`config.mk`:
```
export PLATFORM = asap7
export DESIGN_NAME = zsel_chunk_decoder
export DESIGN_NICKNAME = d
export VERILOG_FILES = /design/src/rtl/zsel_chunk_decoder.sv
export SDC_FILE = /design/constraint.sdc
export NUM_CORES = 1
export LEC_CHECK = 0
export CORE_MARGIN = 1
export CORE_UTILIZATION = 50
export CORNER = BC
export CTS_BUF_LIST = BUFx8_ASAP7_75t_R
export CTS_CLUSTER_DIAMETER = 15
export DETAILED_ROUTE_END_ITERATION = 8
export DONT_BUFFER_PORTS = 1
export GPL_TIMING_DRIVEN = 0
export PLACE_DENSITY = 0.66
export SLEW_MARGIN = 5
export SYNTH_ARGS = -nofsm -noshare
export SYNTH_HDL_FRONTEND = slang
export SYNTH_SLANG_ARGS = --single-unit
```
`constraint.sdc`:
```
# times in ps, capacitances in fF
create_clock -name clk -period 480 [get_ports clk]
set_clock_uncertainty 20 [all_clocks]
set_input_delay 48 -clock clk [delete_from_list [all_inputs] [get_ports clk]]
set_output_delay 48 -clock clk [all_outputs]
set_load 1 [all_outputs]
```
`src/rtl/zsel_chunk_decoder.sv`:
```
// zsel_chunk_decoder
// Receive side of the 2-bit select-multiplexed chunk link. The high chunk
// (sel=0) carries the inverted upper half of z and the low chunk (sel=1)
// carries the lower half. Each completed pair is decoded back to the 3-bit
// source value. The result goes into a small FIFO with a registered head.
// A one-cycle pulse flags chunk sequencing errors. Saturating counters track
// completed symbols and errors.
module zsel_chunk_decoder #(
  parameter int DEPTH = 4,
  parameter int CNT_W = 8
) (
  input  logic             clk,
  input  logic             rst_n,
  input  logic             in_vld,
  input  logic             in_sel,
  input  logic [1:0]       in_data,
  output logic             in_ready,
  output logic             out_valid,
  input  logic             out_ready,
  output logic [2:0]       out_data,
  output logic             out_code_err,
  output logic             proto_err,
  output logic [CNT_W-1:0] sym_cnt,
  output logic [CNT_W-1:0] err_cnt
);

  localparam int PTR_W = (DEPTH > 1) ? $clog2(DEPTH) : 1;
  localparam logic [PTR_W:0] FULL_CNT = (PTR_W+1)'(DEPTH);
  localparam logic [PTR_W:0] ONE_CNT  = (PTR_W+1)'(1);
  localparam logic [PTR_W-1:0] ONE_PTR = PTR_W'(1);
  localparam logic [CNT_W-1:0] CNT_MAX = {CNT_W{1'b1}};

  typedef enum logic [0:0] {
    IDLE    = 1'b0,
    HAVE_HI = 1'b1
  } state_t;

  // Decode a 4-bit code into {illegal, a}. The source value is the low three
  // bits plus one. The top bit must match whether that value is in 0..4.
  function automatic logic [3:0] decode_z(input logic [3:0] z);
    logic [2:0] a;
    logic       legal;
    a     = z[2:0] + 3'd1;
    legal = (z[3] == (a <= 3'd4));
    return {~legal, a};
  endfunction

  state_t           state_r;
  state_t           state_s;
  logic [1:0]       hi_r;
  logic             in_ready_r;
  logic             accept_s;
  logic             hi_load_s;
  logic             push_s;
  logic             proto_evt_s;
  logic             pop_s;
  logic [3:0]       entry_s;

  logic [3:0]       mem_r [DEPTH];
  logic [PTR_W-1:0] wr_ptr_r;
  logic [PTR_W-1:0] rd_ptr_r;
  logic [PTR_W-1:0] rd_ptr_nxt_s;
  logic [PTR_W:0]   cnt_r;
  logic [PTR_W:0]   cnt_s;

  logic             out_valid_r;
  logic [2:0]       out_data_r;
  logic             out_code_err_r;
  logic             head_vld_s;
  logic [2:0]       head_data_s;
  logic             head_err_s;
  logic             proto_err_r;

  logic [CNT_W-1:0] sym_cnt_r;
  logic [CNT_W-1:0] err_cnt_r;
  logic [1:0]       err_inc_s;
  logic [CNT_W:0]   err_sum_s;

  // A chunk is taken only when the FIFO can absorb a possible push.
  assign accept_s     = in_vld & in_ready_r;
  assign pop_s        = out_valid_r & out_ready;
  assign entry_s      = decode_z({hi_r, in_data});
  assign rd_ptr_nxt_s = rd_ptr_r + ONE_PTR;

  // FSM state register.
  always_ff @(posedge clk or negedge rst_n) begin
    if (!rst_n) begin
      state_r <= IDLE;
    end else begin
      state_r <= state_s;
    end
  end

  // FSM next state. Only accepted chunks move the phase.
  always_comb begin
    state_s = state_r;
    if (accept_s) begin
      case (state_r)
        IDLE:    state_s = in_sel ? IDLE : HAVE_HI;
        HAVE_HI: state_s = in_sel ? IDLE : HAVE_HI;
        default: state_s = IDLE;
      endcase
    end else begin
      state_s = state_r;
    end
  end

  // FSM actions. A high chunk always (re)loads hi. A low chunk completes a
  // symbol only when a high chunk is pending. Any out-of-phase chunk is a
  // protocol error.
  always_comb begin
    hi_load_s   = 1'b0;
    push_s      = 1'b0;
    proto_evt_s = 1'b0;
    if (accept_s) begin
      case (state_r)
        IDLE: begin
          hi_load_s   = ~in_sel;
          proto_evt_s = in_sel;
        end
        HAVE_HI: begin
          hi_load_s   = ~in_sel;
          push_s      = in_sel;
          proto_evt_s = ~in_sel;
        end
        default: begin
          hi_load_s   = 1'b0;
          push_s      = 1'b0;
          proto_evt_s = 1'b0;
        end
      endcase
    end else begin
      hi_load_s   = 1'b0;
      push_s      = 1'b0;
      proto_evt_s = 1'b0;
    end
  end

  // Pending high chunk. It is stored already inverted so it is z[3:2] directly.
  always_ff @(posedge clk or negedge rst_n) begin
    if (!rst_n) begin
      hi_r <= 2'b00;
    end else if (hi_load_s) begin
      hi_r <= ~in_data;
    end else begin
      hi_r <= hi_r;
    end
  end

  // Occupancy update. The count includes the entry sitting in the head register.
  always_comb begin
    cnt_s = cnt_r;
    case ({push_s, pop_s})
      2'b10:   cnt_s = cnt_r + ONE_CNT;
      2'b01:   cnt_s = cnt_r - ONE_CNT;
      default: cnt_s = cnt_r;
    endcase
  end

  // Next head contents. An empty FIFO loads a new entry straight into the
  // head, so it is visible one cycle after the low chunk. Otherwise a pop
  // advances to the following stored entry.
  always_comb begin
    head_vld_s  = out_valid_r;
    head_data_s = out_data_r;
    head_err_s  = out_code_err_r;
    if (cnt_r == '0) begin
      if (push_s) begin
        head_vld_s  = 1'b1;
        head_data_s = entry_s[2:0];
        head_err_s  = entry_s[3];
      end else begin
        head_vld_s  = 1'b0;
      end
    end else if (pop_s) begin
      if (cnt_r == ONE_CNT) begin
        if (push_s) begin
          head_vld_s  = 1'b1;
          head_data_s = entry_s[2:0];
          head_err_s  = entry_s[3];
        end else begin
          head_vld_s  = 1'b0;
        end
      end else begin
        head_vld_s  = 1'b1;
        head_data_s = mem_r[rd_ptr_nxt_s][2:0];
        head_err_s  = mem_r[rd_ptr_nxt_s][3];
      end
    end else begin
      head_vld_s  = out_valid_r;
    end
  end

  // FIFO storage, pointers, occupancy and the registered head/ready outputs.
  always_ff @(posedge clk or negedge rst_n) begin
    if (!rst_n) begin
      for (int i = 0; i < DEPTH; i++) begin
        mem_r[i] <= 4'h0;
      end
      wr_ptr_r       <= '0;
      rd_ptr_r       <= '0;
      cnt_r          <= '0;
      out_valid_r    <= 1'b0;
      out_data_r     <= 3'd0;
      out_code_err_r <= 1'b0;
      in_ready_r     <= 1'b0;
    end else begin
      if (push_s) begin
        mem_r[wr_ptr_r] <= entry_s;
        wr_ptr_r        <= wr_ptr_r + ONE_PTR;
      end else begin
        wr_ptr_r        <= wr_ptr_r;
      end
      if (pop_s) begin
        rd_ptr_r <= rd_ptr_nxt_s;
      end else begin
        rd_ptr_r <= rd_ptr_r;
      end
      cnt_r          <= cnt_s;
      out_valid_r    <= head_vld_s;
      out_data_r     <= head_data_s;
      out_code_err_r <= head_err_s;
      in_ready_r     <= (cnt_s != FULL_CNT);
    end
  end

  // The error increment is 0, 1 or 2. Saturate at all-ones.
  assign err_inc_s = {1'b0, push_s & entry_s[3]} + {1'b0, proto_evt_s};
  assign err_sum_s = {1'b0, err_cnt_r} + (CNT_W+1)'(err_inc_s);

  // Protocol-error pulse and the saturating statistics counters.
  always_ff @(posedge clk or negedge rst_n) begin
    if (!rst_n) begin
      proto_err_r <= 1'b0;
      sym_cnt_r   <= '0;
      err_cnt_r   <= '0;
    end else begin
      proto_err_r <= proto_evt_s;
      if (push_s && (sym_cnt_r != CNT_MAX)) begin
        sym_cnt_r <= sym_cnt_r + CNT_W'(1);
      end else begin
        sym_cnt_r <= sym_cnt_r;
      end
      if (err_sum_s[CNT_W]) begin
        err_cnt_r <= CNT_MAX;
      end else begin
        err_cnt_r <= err_sum_s[CNT_W-1:0];
      end
    end
  end

  assign in_ready     = in_ready_r;
  assign out_valid    = out_valid_r;
  assign out_data     = out_data_r;
  assign out_code_err = out_code_err_r;
  assign proto_err    = proto_err_r;
  assign sym_cnt      = sym_cnt_r;
  assign err_cnt      = err_cnt_r;

endmodule

```
==> results.py, run 1 <==
metrics = {
    "floorplan": {
        "die_ar_sq_um": 113.3,
        "floorplan.io_pins": 30,
        "initial_cell_density_of_the_core_pct": 51.98,
        "core_area_sq_um": 71.86,
        "std_cell_rows": 31,
        "dieHeight_microns": 10.64,
        "die_width_microns": 10.64,
    },
    "synth": {
        "synth_seq_cells": 49,
        "synth_largest_type_area_fraction_pct": 49.73,
        "syn-instance-count": 253,
        "syn_area_sq_um": 37.35,
        "cell_type_with_the_highest_aggregate_area_in_the_netlist": "DFFASRHQNx1_ASAP7_75t_R",
        "yosysSeqAreaShare_pct": 49.73,
        "synth_area_leaders": "DFFASRHQNx1_ASAP7_75t_R (50%), NAND2x1_ASAP7_75t_R (6.3%), XNOR2x2_ASAP7_75t_R (6.0%)",
        "synth.distinct_cells": 30,
        "yosysWarnings": 1,
        "syn-mean-instance-area_sq_um": 0.1476,
    },
    "finish": {
        "final_layout_size_suffix_gt1_share_pct": 28.30,
        "finalCoreUtilization_pct": 59.24,
        "insertedDiodeCount": 0,
        "filler_cell_count": 368,
        "final_nets": 319,
        "area_of_the_multi_input_gates_sq_um": 16.23,
        "seqCellArea_sq_um": 18.57,
        "fin_area_sq_um": 42.57,
        "area.growth.synth_to_final_pct": 13.97,
    },
    "detailed_routing": {
        "top_layer_used": "M5",
        "final_wirelength_microns": 613,
        "num_vias": 2367,
        "routed-wl-m4_microns": 53,
        "drt-pass1-iter-count": 4,
        "m2Wirelength_microns": 237,
        "detail_route.wl_per_cell_microns": 1.643,
        "drtAntennaViolNets": 0,
        "via_per_inst": 6.346,
        "dr_wl_m3_microns": 299,
        "drt-initial-drc-count": 39,
        "drc_violations_left": 0,
    },
    "clock_network": {
        "clockBufferDepth": 2,
        "numClockSinks": 49,
        "tritoncts_clock_tree": "done",
        "clock_tree.htree_level_count": 2,
        "clock_insertion_delay_at_the_later_pin_of_the_skew_report_ps": 37,
        "cts_root_buffer": "BUFx8_ASAP7_75t_R",
        "tritoncts.num_buffers": 5,
        "cts_resized": 0,
        "clkSlewWorstSetupHoldPaths_ps": 13,
    },
    "placement": {
        "half_perimeter_wire_length_after_placement_microns": 439,
        "total_cell_area_at_the_placement_stage_sq_um": 41.26,
        "portBuffers": 0,
        "gp_congestion": 0.5548,
    },
    "worst_setup_path": {
        "critPathMaxFanout": 10,
        "worst-r2r-setup-slack_ps": 157,
        "worstSetupEndpointType": "register",
        "critPathKind": "reg -> reg",
        "critical_path_arrival_ps": 327,
        "worst_r2r_path_depth": 10,
        "r2r_end": "err_cnt[1]$_DFF_PN0_",
        "cp-startpoint": "in_ready$_DFF_PN0_",
        "critical_path_required_ps": 484,
        "worstSetupEndpoint": "err_cnt[1]$_DFF_PN0_",
        "r2r_start": "in_ready$_DFF_PN0_",
        "setup.worst_path.start_class": "register",
    },
    "min_path": {
        "hold_path.class": "in -> reg",
    },
    "pwr": {
        "cellPowerDensity_mw_per_mm2": 18050,
        "report.power.total_mw": 0.7684,
        "vdd.ir_drop.worst_mv": 3.415,
        "p_leak_nw": 21.31,
    },
    "timing": {
        "maximum_frequency_from_static_timing_analysis_mhz": 3092,
        "period_share_pct": 67.38,
        "drv_slew": 0,
        "layout_min_cycle_time_ps": 323.4,
        "worst_case_hold_slack_ps": 1.240,
        "setup_viol": 0,
        "hold_violations": 0,
        "timing.slew.headroom_pct": 45.82,
        "tightest_slew_ps": 173.4,
        "tns_ps": 0,
        "grt_setup_unrepaired": "no",
    },
    "global_route": {
        "grt_use_total_pct": 6.983,
        "grt_first_pass_wirelength_mm": 1.005,
        "first_global_vias": 2174,
        "grt_max_degree": 50,
        "global_route.overflow_total": 0,
    },
    "flow_run": {
        "timing.max_cap.violations": 0,
    },
    "run_status": {
        "status": "completed",
    },
}
## sequential cells by signal, summed over array words and instances (netlist names)
signal and flops:
rd_ptr_r 2, state_r 1, wr_ptr_r 2, sym_cnt 8, out_data 3, in_ready 1
err_cnt 8, hi_r 2, mem_r 16, cnt_r 3, proto_err 1, out_code_err 1
out_valid 1
## cell type report
| cell class | count | area share (%) |
|---|---|---|
| tie cells | 49 | 5.034 |
| inverters | 42 | 4.452 |
| flip-flops and latches | 49 | 43.63 |
| plain buffers | 7 | 1.438 |
| well taps | 62 | 4.247 |
| multi-input cells | 154 | 38.12 |
| clock inverters | 1 | 0.1027 |
| repair buffers | 3 | 0.5137 |
| clock buffers | 6 | 2.466 |
## per-layer routing
layer / track usage [%] / vias to the layer above
M1: - / 891
M2: 15.52 / 1330
M3: 14.02 / 124
M4: 2.560 / 22
M5: 2.063 / 0
M6: 0 / 0
M7: 0 / -
## critical path: stages (launching register included)
cell	delay, ps
DFFASRHQNx1_ASAP7_75t_R	49
INVx1_ASAP7_75t_R	17
AND4x1_ASAP7_75t_R	27
BUFx3_ASAP7_75t_R	21
AND2x2_ASAP7_75t_R	19
FAx1_ASAP7_75t_R	26
OR5x1_ASAP7_75t_R	44
OR2x2_ASAP7_75t_R	23
INVx1_ASAP7_75t_R	11
AND3x1_ASAP7_75t_R	30
OR2x2_ASAP7_75t_R	20
## worst min-delay path by stage
| stage | from | to | cells after the start |
|---|---|---|---|
| after floorplan | rst_n | cnt_r[0]$_DFF_PN0_ | 0 |
| after global placement | rst_n | sym_cnt[6]$_DFFE_PN0P_ | 0 |
| after detailed placement | rst_n | sym_cnt[6]$_DFFE_PN0P_ | 0 |
| after CTS | in_data[1] | hi_r[1]$_DFFE_PN0P_ | 2 |
| after global routing | in_data[1] | hi_r[1]$_DFFE_PN0P_ | 2 |
| final | in_data[1] | hi_r[1]$_DFFE_PN0P_ | 2 |
## power breakdown
part | total [mW] | internal (mW) | switching, mW | leakage [nW]
combinational | 0.334 | 0.182 | 0.153 | 14.5
sequential | 0.329 | 0.265 | 0.0636 | 5.91
clock | 0.105 | 0.0572 | 0.0482 | 0.930
## logic make-up after synthesis
| logic type | share of synthesized area [%] |
|---|---|
| other cells | 0.1171 |
| buf+inv | 6.714 |
| xor+xnor | 7.299 |
| compound gates | 16.24 |
| flops | 49.73 |
| fa+ha+maj | 0.5464 |
| simple gates | 19.36 |
## cells in the final DEF, fill, tap and decap left out, types with 2 or more instances in the layout
cell type                synthesis  layout
OR2x2_ASAP7_75t_R                7       7
NAND2x1_ASAP7_75t_R             27      27
OR4x2_ASAP7_75t_R                2       2
OAI21x1_ASAP7_75t_R              2       2
AND2x2_ASAP7_75t_R               7       7
OR3x1_ASAP7_75t_R                9       9
AO221x1_ASAP7_75t_R              3       3
AND4x1_ASAP7_75t_R               2       2
OA211x2_ASAP7_75t_R             13      13
DFFASRHQNx1_ASAP7_75t_R         49      49
BUFx8_ASAP7_75t_R                0       6
AO21x1_ASAP7_75t_R              13      13
OR4x1_ASAP7_75t_R                4       4
BUFx2_ASAP7_75t_R                4       7
BUFx3_ASAP7_75t_R                2       2
NOR2x1_ASAP7_75t_R               5       5
TIEHIx1_ASAP7_75t_R              1      49
XNOR2x2_ASAP7_75t_R             14      14
XOR2x2_ASAP7_75t_R               3       3
INVx1_ASAP7_75t_R               40      41
AND3x1_ASAP7_75t_R              11      11
AOI21x1_ASAP7_75t_R              6       6
INVx3_ASAP7_75t_R                2       2
OA21x2_ASAP7_75t_R              20      20
## synthesized netlist by cell type
cell type                instances
XNOR2x2_ASAP7_75t_R             14
OR3x2_ASAP7_75t_R                1
AND2x4_ASAP7_75t_R               1
DFFASRHQNx1_ASAP7_75t_R         49
AND4x2_ASAP7_75t_R               1
BUFx3_ASAP7_75t_R                2
TIEHIx1_ASAP7_75t_R              1
AND2x2_ASAP7_75t_R               7
NOR2x1_ASAP7_75t_R               5
AO21x1_ASAP7_75t_R              13
AO221x1_ASAP7_75t_R              3
OR4x2_ASAP7_75t_R                2
INVx3_ASAP7_75t_R                2
XOR2x2_ASAP7_75t_R               3
AND3x1_ASAP7_75t_R              11
OR3x4_ASAP7_75t_R                1
OA21x2_ASAP7_75t_R              20
OR2x2_ASAP7_75t_R                7
OR4x1_ASAP7_75t_R                4
OA211x2_ASAP7_75t_R             13
OR5x1_ASAP7_75t_R                1
INVx1_ASAP7_75t_R               40
AND4x1_ASAP7_75t_R               2
OAI21x1_ASAP7_75t_R              2
BUFx6f_ASAP7_75t_R               1
FAx1_ASAP7_75t_R                 1
OR3x1_ASAP7_75t_R                9
BUFx2_ASAP7_75t_R                4
NAND2x1_ASAP7_75t_R             27
AOI21x1_ASAP7_75t_R              6
## repair_timing
| item | in CTS | in global routing |
|---|---|---|
| setup buffers | 0 | 0 |
| hold buffers | 3 | 0 |
| endpoints found under the hold margin | 53 | 0 |
## through the flow
step,cells,setup WS [ps]
2_1_floorplan,301,177.8
3_3_place_gp,363,159.4
3_5_place_dp,363,157.3
4_1_cts,373,155.6
5_1_grt,373,146.2
6_report,373,156.6
(Power assumes the default switching activity.)
==> run 2: changes to the inputs <==
==> constraint.sdc (replaced) <==
# times in ps, capacitances in fF
create_clock -name clk -period 315 [get_ports clk]
set_clock_uncertainty 20 [all_clocks]
set_input_delay 31.5 -clock clk [delete_from_list [all_inputs] [get_ports clk]]
set_output_delay 31.5 -clock clk [all_outputs]
set_load 1 [all_outputs]
==> results.py, run 2 (same netlist as run 1, synthesis figures left out) <==
metrics = {
    "run_status": {
        "status": "finished with violations",
        "failed_checks": "negative hold slack",
    },
    "floorplan": {
        "dieHeight_microns": 10.64,
        "core_area_sq_um": 71.86,
        "floorplan.io_pins": 30,
        "initial_cell_density_of_the_core_pct": 51.98,
        "die_width_microns": 10.64,
        "die_ar_sq_um": 113.3,
        "std_cell_rows": 31,
    },
    "global_route": {
        "grt_use_total_pct": 7.047,
        "grt_first_pass_wirelength_mm": 1.016,
        "global_route.overflow_total": 0,
        "first_global_vias": 2228,
        "grt_max_degree": 50,
    },
    "timing": {
        "worst_case_hold_slack_ps": -0.6990,
        "timing.slew.headroom_pct": 45.49,
        "hold_violations": 1,
        "layout_min_cycle_time_ps": 304.3,
        "worst_slack_ps": 10.72,
        "period_share_pct": 96.60,
        "setup_viol": 0,
        "tns_ps": 0,
        "grt_setup_unrepaired": "no",
        "drv_slew": 0,
        "maximum_frequency_from_static_timing_analysis_mhz": 3286,
        "tightest_slew_ps": 174.4,
    },
    "finish": {
        "layout.cells.most_common_list": "DFFASRHQNx1_ASAP7_75t_R (49), TIEHIx1_ASAP7_75t_R (49), INVx1_ASAP7_75t_R (41)",
        "area.growth.synth_to_final_pct": 16.00,
        "final_layout_size_suffix_gt1_share_pct": 30.53,
        "final_nets": 329,
        "regMostFlops": "mem_r",
        "insertedDiodeCount": 0,
        "largest_register_ffs": 16,
    },
    "min_path": {
        "hold_path.class": "in -> async",
    },
    "clock_network": {
        "tritoncts_clock_tree": "done",
        "clock_insertion_delay_at_the_later_pin_of_the_skew_report_ps": 37,
        "cts_root_buffer": "BUFx8_ASAP7_75t_R",
        "tritoncts.num_buffers": 5,
        "numClockSinks": 49,
        "clockBufferDepth": 2,
        "clock_tree.htree_level_count": 2,
        "clkSlewWorstSetupHoldPaths_ps": 13,
    },
    "pwr": {
        "p_leak_nw": 21.94,
        "vdd.ir_drop.worst_mv": 5.202,
        "total_switching_power_mw": 0.4054,
        "power_switching_share_pct": 34.29,
        "power.combinational.fraction_pct": 44.1,
        "clock_power_share_pct": 13.6,
        "power.sequential.fraction_pct": 42.3,
        "cellPowerDensity_mw_per_mm2": 27280,
        "power.internal_mw": 0.7767,
    },
    "worst_setup_path": {
        "worst_r2r_path_depth": 10,
        "critPathKind": "reg -> reg",
        "crit_path_cell_trace": "INVx1, AND4x1, BUFx3, AND2x2, FAx1, OR5x1, OR2x2, INVx1, AND3x1, OR2x2",
        "worst-r2r-setup-slack_ps": 11,
        "critPathMaxFanout": 10,
        "critical_path.slowest_cell": "DFFASRHQNx1_ASAP7_75t_R",
        "worstSetupEndpoint": "err_cnt[1]$_DFF_PN0_",
        "r2r_start": "state_r$_DFFE_PN0P_",
        "cpPeakStageDelay_ps": 47,
        "worstSetupEndpointType": "register",
        "setup.worst_path.start_class": "register",
        "critical_path_required_ps": 319,
        "cp-startpoint": "state_r$_DFFE_PN0P_",
        "critical_path_arrival_ps": 308,
        "r2r_end": "err_cnt[1]$_DFF_PN0_",
    },
    "detailed_routing": {
        "via_per_inst": 6.321,
        "drt-pass1-iter-count": 2,
        "drtAntennaViolNets": 0,
        "drc_violations_left": 0,
        "m2Wirelength_microns": 242,
        "final_wirelength_microns": 619,
        "dr_wl_m3_microns": 304,
        "num_vias": 2421,
        "drt-initial-drc-count": 33,
        "routed-wl-m4_microns": 51,
        "detail_route.wl_per_cell_microns": 1.616,
    },
    "flow_run": {
        "timing.max_cap.violations": 0,
    },
    "placement": {
        "portBuffers": 0,
        "dp_worst_setup_slack_ps": -7.655,
        "half_perimeter_wire_length_after_placement_microns": 439,
        "gp_congestion": 0.5548,
    },
}
-- run 2: changes by cell type in the layout (fill, tap and decap cells not counted), sizes merged --
cell  delta
BUF     +10
-- run 2: worst min-delay path by stage --
stage / end / slack [ps] / cells after the start
after global routing: rd_ptr_r[0]$_DFFE_PN0P_ / 2 / 2
after detailed placement: sym_cnt[6]$_DFFE_PN0P_ / -5 / 0
after CTS: rd_ptr_r[0]$_DFFE_PN0P_ / 1 / 2
final: sym_cnt[6]$_DFFE_PN0P_ / -0.7 / 1
after global placement: sym_cnt[6]$_DFFE_PN0P_ / -4 / 0
after floorplan: cnt_r[0]$_DFF_PN0_ / -5 / 0
-- run 2: cell type report --
type	count	area, sq um
multi-input combinational	154	16.23
clock inverter	1	0.04374
timing repair buffer	13	0.9769
clock buffer	6	1.050
tap	62	1.808
buffer	7	0.6124
tie	49	2.143
inverter	42	1.895
sequential	49	18.57
fill	372	28.53
-- run 2: power by group through the flow --
stage               clock network [mW]  logic (mW)  registers, mW
finish                           0.161       0.522          0.500
global route                     0.168       0.548          0.507
CTS                              0.162       0.524          0.499
detailed placement                   0       0.505          0.505
global placement                     0       0.501          0.505
floorplan                            0       0.466          0.493
-- run 2: per-layer routing --
layer | GRT usage [%] | share of wire (%)
M7 | 0 | 0
M6 | 0 | 0
M5 | 1.950 | 3.2
M4 | 2.488 | 8.2
M3 | 14.33 | 49
M2 | 15.66 | 39
-- run 2: stage by stage --
stage	utilization [%]	total power, mW	cell area [sq um]	hold WS [ps]	cells
global placement	57.42	1.006	41.26	-4.488	363
detailed placement	57.42	1.009	41.26	-4.671	363
floorplan	-	0.9596	39.45	-5.404	301
CTS	60.30	1.186	43.33	1.239	383
global route	60.30	1.223	43.33	1.929	383
finish	60.30	1.182	43.33	-0.6990	383
-- run 2: timing repair --
item | 4_1_cts | 5_1_grt
setup buffers | 2 | 0
gates resized for setup | 0 | 0
hold buffers | 11 | 0
endpoints found under the hold margin | 59 | 0
endpoints found under the setup margin | 6 | 0
-- run 2: critical path, delay by kind of cell (launching register included) --
| family | cells | cell delay [ps] |
|---|---|---|
| buffers and inverters | 3 | 47 |
| DFF | 1 | 47 |
| adders and majority gates | 1 | 15 |
| and+or+nand+nor | 6 | 160 |
==> run 3: changes to the inputs <==
--- a/config.mk
+++ b/config.mk
@@ -13,7 +13,7 @@
 export DETAILED_ROUTE_END_ITERATION = 8
 export DONT_BUFFER_PORTS = 1
 export GPL_TIMING_DRIVEN = 0
-export PLACE_DENSITY = 0.66
+export PLACE_DENSITY_LB_ADDON = 0.08
 export SLEW_MARGIN = 5
 export SYNTH_ARGS = -nofsm -noshare
 export SYNTH_HDL_FRONTEND = slang
==> results.py, run 3 (same netlist as run 1, synthesis figures left out) <==
metrics = {
    "pwr": {
        "p_leak_nw": 21.96,
        "vdd.ir_drop.worst_mv": 5.177,
        "cellPowerDensity_mw_per_mm2": 27290,
    },
    "finish": {
        "area.growth.synth_to_final_pct": 16.04,
        "largest_register_ffs": 16,
        "filler_cell_count": 426,
        "final_layout_size_suffix_gt1_share_pct": 30.84,
        "layout.cells.most_common_list": "DFFASRHQNx1_ASAP7_75t_R (49), TIEHIx1_ASAP7_75t_R (49), INVx1_ASAP7_75t_R (41)",
        "regMostFlops": "mem_r",
        "final_nets": 329,
        "fin_area_sq_um": 43.35,
        "insertedDiodeCount": 0,
        "finalCoreUtilization_pct": 60.32,
    },
    "placement": {
        "total_cell_area_at_the_placement_stage_sq_um": 41.26,
        "dp_worst_setup_slack_ps": -6.397,
        "gp_congestion": 0.5601,
        "half_perimeter_wire_length_after_placement_microns": 443.1,
        "portBuffers": 0,
    },
    "worst_setup_path": {
        "critPathKind": "reg -> reg",
        "r2r_start": "state_r$_DFFE_PN0P_",
        "setup.worst_path.start_class": "register",
        "cp-startpoint": "state_r$_DFFE_PN0P_",
        "worst_r2r_path_depth": 10,
        "critical_path_required_ps": 319,
        "critPathMaxFanout": 10,
        "worst-r2r-setup-slack_ps": 15,
        "r2r_end": "err_cnt[1]$_DFF_PN0_",
        "critical_path_arrival_ps": 303,
        "worstSetupEndpointType": "register",
        "worstSetupEndpoint": "err_cnt[1]$_DFF_PN0_",
    },
    "clock_network": {
        "clock_tree.htree_level_count": 2,
        "clock_insertion_delay_at_the_later_pin_of_the_skew_report_ps": 37,
        "tritoncts_clock_tree": "done",
        "cts_root_buffer": "BUFx8_ASAP7_75t_R",
        "numClockSinks": 49,
        "clockBufferDepth": 2,
        "tritoncts.num_buffers": 5,
        "clkSlewWorstSetupHoldPaths_ps": 15,
    },
    "global_route": {
        "grt_first_pass_wirelength_mm": 1.007,
        "grt_use_total_pct": 6.999,
        "grt_max_degree": 50,
        "first_global_vias": 2239,
        "global_route.overflow_total": 0,
    },
    "timing": {
        "worst_case_hold_slack_ps": -0.08146,
        "period_share_pct": 95.18,
        "layout_min_cycle_time_ps": 299.8,
        "drv_slew": 0,
        "maximum_frequency_from_static_timing_analysis_mhz": 3335,
        "worst_slack_ps": 15.17,
        "hold_violations": 1,
        "timing.slew.headroom_pct": 50.39,
        "grt_setup_unrepaired": "no",
        "setup_viol": 0,
        "tightest_slew_ps": 158.7,
    },
    "detailed_routing": {
        "drt-pass1-iter-count": 4,
        "final_wirelength_microns": 619,
        "detail_route.wl_per_cell_microns": 1.616,
        "drc_violations_left": 0,
        "drtAntennaViolNets": 0,
        "num_vias": 2365,
        "drt-initial-drc-count": 50,
        "via_per_inst": 6.175,
    },
    "flow_run": {
        "timing.max_cap.violations": 0,
    },
    "floorplan": {
        "dieHeight_microns": 10.64,
        "core_area_sq_um": 71.86,
        "die_ar_sq_um": 113.3,
        "die_width_microns": 10.64,
        "initial_cell_density_of_the_core_pct": 51.98,
        "floorplan.io_pins": 30,
        "std_cell_rows": 31,
    },
    "min_path": {
        "hold_path.class": "in -> reg",
        "worst_hold_path.num_cells": 2,
    },
    "run_status": {
        "failed_checks": "negative hold slack",
        "status": "finished with violations",
    },
}
[run 3: changes by cell type in the layout (fill, tap and decap cells not counted)]
| cell | change |
|---|---|
| AND3x1_ASAP7_75t_R | -1 |
| AND3x2_ASAP7_75t_R | +1 |
[run 3: area by class of cell]
type | instances | area [sq um] | share of cell area, %
plain buffers | 7 | 0.6124 | 1.413
clock inverters | 1 | 0.04374 | 0.1009
flip-flops and latches | 49 | 18.57 | 42.85
repair buffers | 13 | 0.9769 | 2.254
well taps | 62 | 1.808 | 4.171
clock buffers | 6 | 1.050 | 2.422
multi-input cells | 154 | 16.24 | 37.47
tie cells | 49 | 2.143 | 4.945
inverters | 42 | 1.895 | 4.373
[run 3: worst min path at each step]
| stage | start | to |
|---|---|---|
| finish | out_ready | rd_ptr_r[0]$_DFFE_PN0P_ |
| global route | out_ready | rd_ptr_r[0]$_DFFE_PN0P_ |
| CTS | out_ready | rd_ptr_r[0]$_DFFE_PN0P_ |
| detailed placement | rst_n | sym_cnt[6]$_DFFE_PN0P_ |
| global placement | rst_n | sym_cnt[6]$_DFFE_PN0P_ |
| floorplan | rst_n | cnt_r[0]$_DFF_PN0_ |
[run 3: metal layers]
| layer | track usage (%) | vias to the layer above | routed length, microns |
|---|---|---|---|
| M6 | 0 | 0 | 0 |
| M3 | 14.41 | 96 | 313 |
| M7 | 0 | - | 0 |
| M1 | - | 911 | - |
| M5 | 1.725 | 0 | 18 |
| M4 | 2.416 | 23 | 49 |
| M2 | 15.55 | 1335 | 237 |
[run 3: power by group]
| part | internal, mW | total [mW] | switching [mW] |
|---|---|---|---|
| Combinational | 0.286 | 0.522 | 0.237 |
| Clock | 0.0871 | 0.160 | 0.0732 |
| Sequential | 0.404 | 0.500 | 0.0963 |
[run 3: critical path, cell delays in order, from the launching register on]
cell and delay, ps:
DFFASRHQNx1_ASAP7_75t_R 47, INVx1_ASAP7_75t_R 15, AND4x1_ASAP7_75t_R 26, BUFx3_ASAP7_75t_R 22, AND2x2_ASAP7_75t_R 18, FAx1_ASAP7_75t_R 15
OR5x1_ASAP7_75t_R 42, OR2x2_ASAP7_75t_R 23, INVx1_ASAP7_75t_R 11, AND3x2_ASAP7_75t_R 28, OR2x2_ASAP7_75t_R 18
[run 3: per-stage QoR]
step	cells	setup TNS [ps]	power, mW
3_5_place_dp	363	-18.99	1.011
5_1_grt	383	0	1.223
3_3_place_gp	363	-14.34	1.006
4_1_cts	382	0	1.183
2_1_floorplan	301	0	0.9596
6_report	383	0	1.183
[run 3: repair_timing]
| action | CTS | global route |
|---|---|---|
| setup buffers | 1 | 1 |
| hold endpoints to repair | 59 | 0 |
| resized for setup | 0 | 1 |
| endpoints found under the setup margin | 6 | 2 |
| pin swaps | 1 | 0 |
| hold buffers | 11 | 0 |
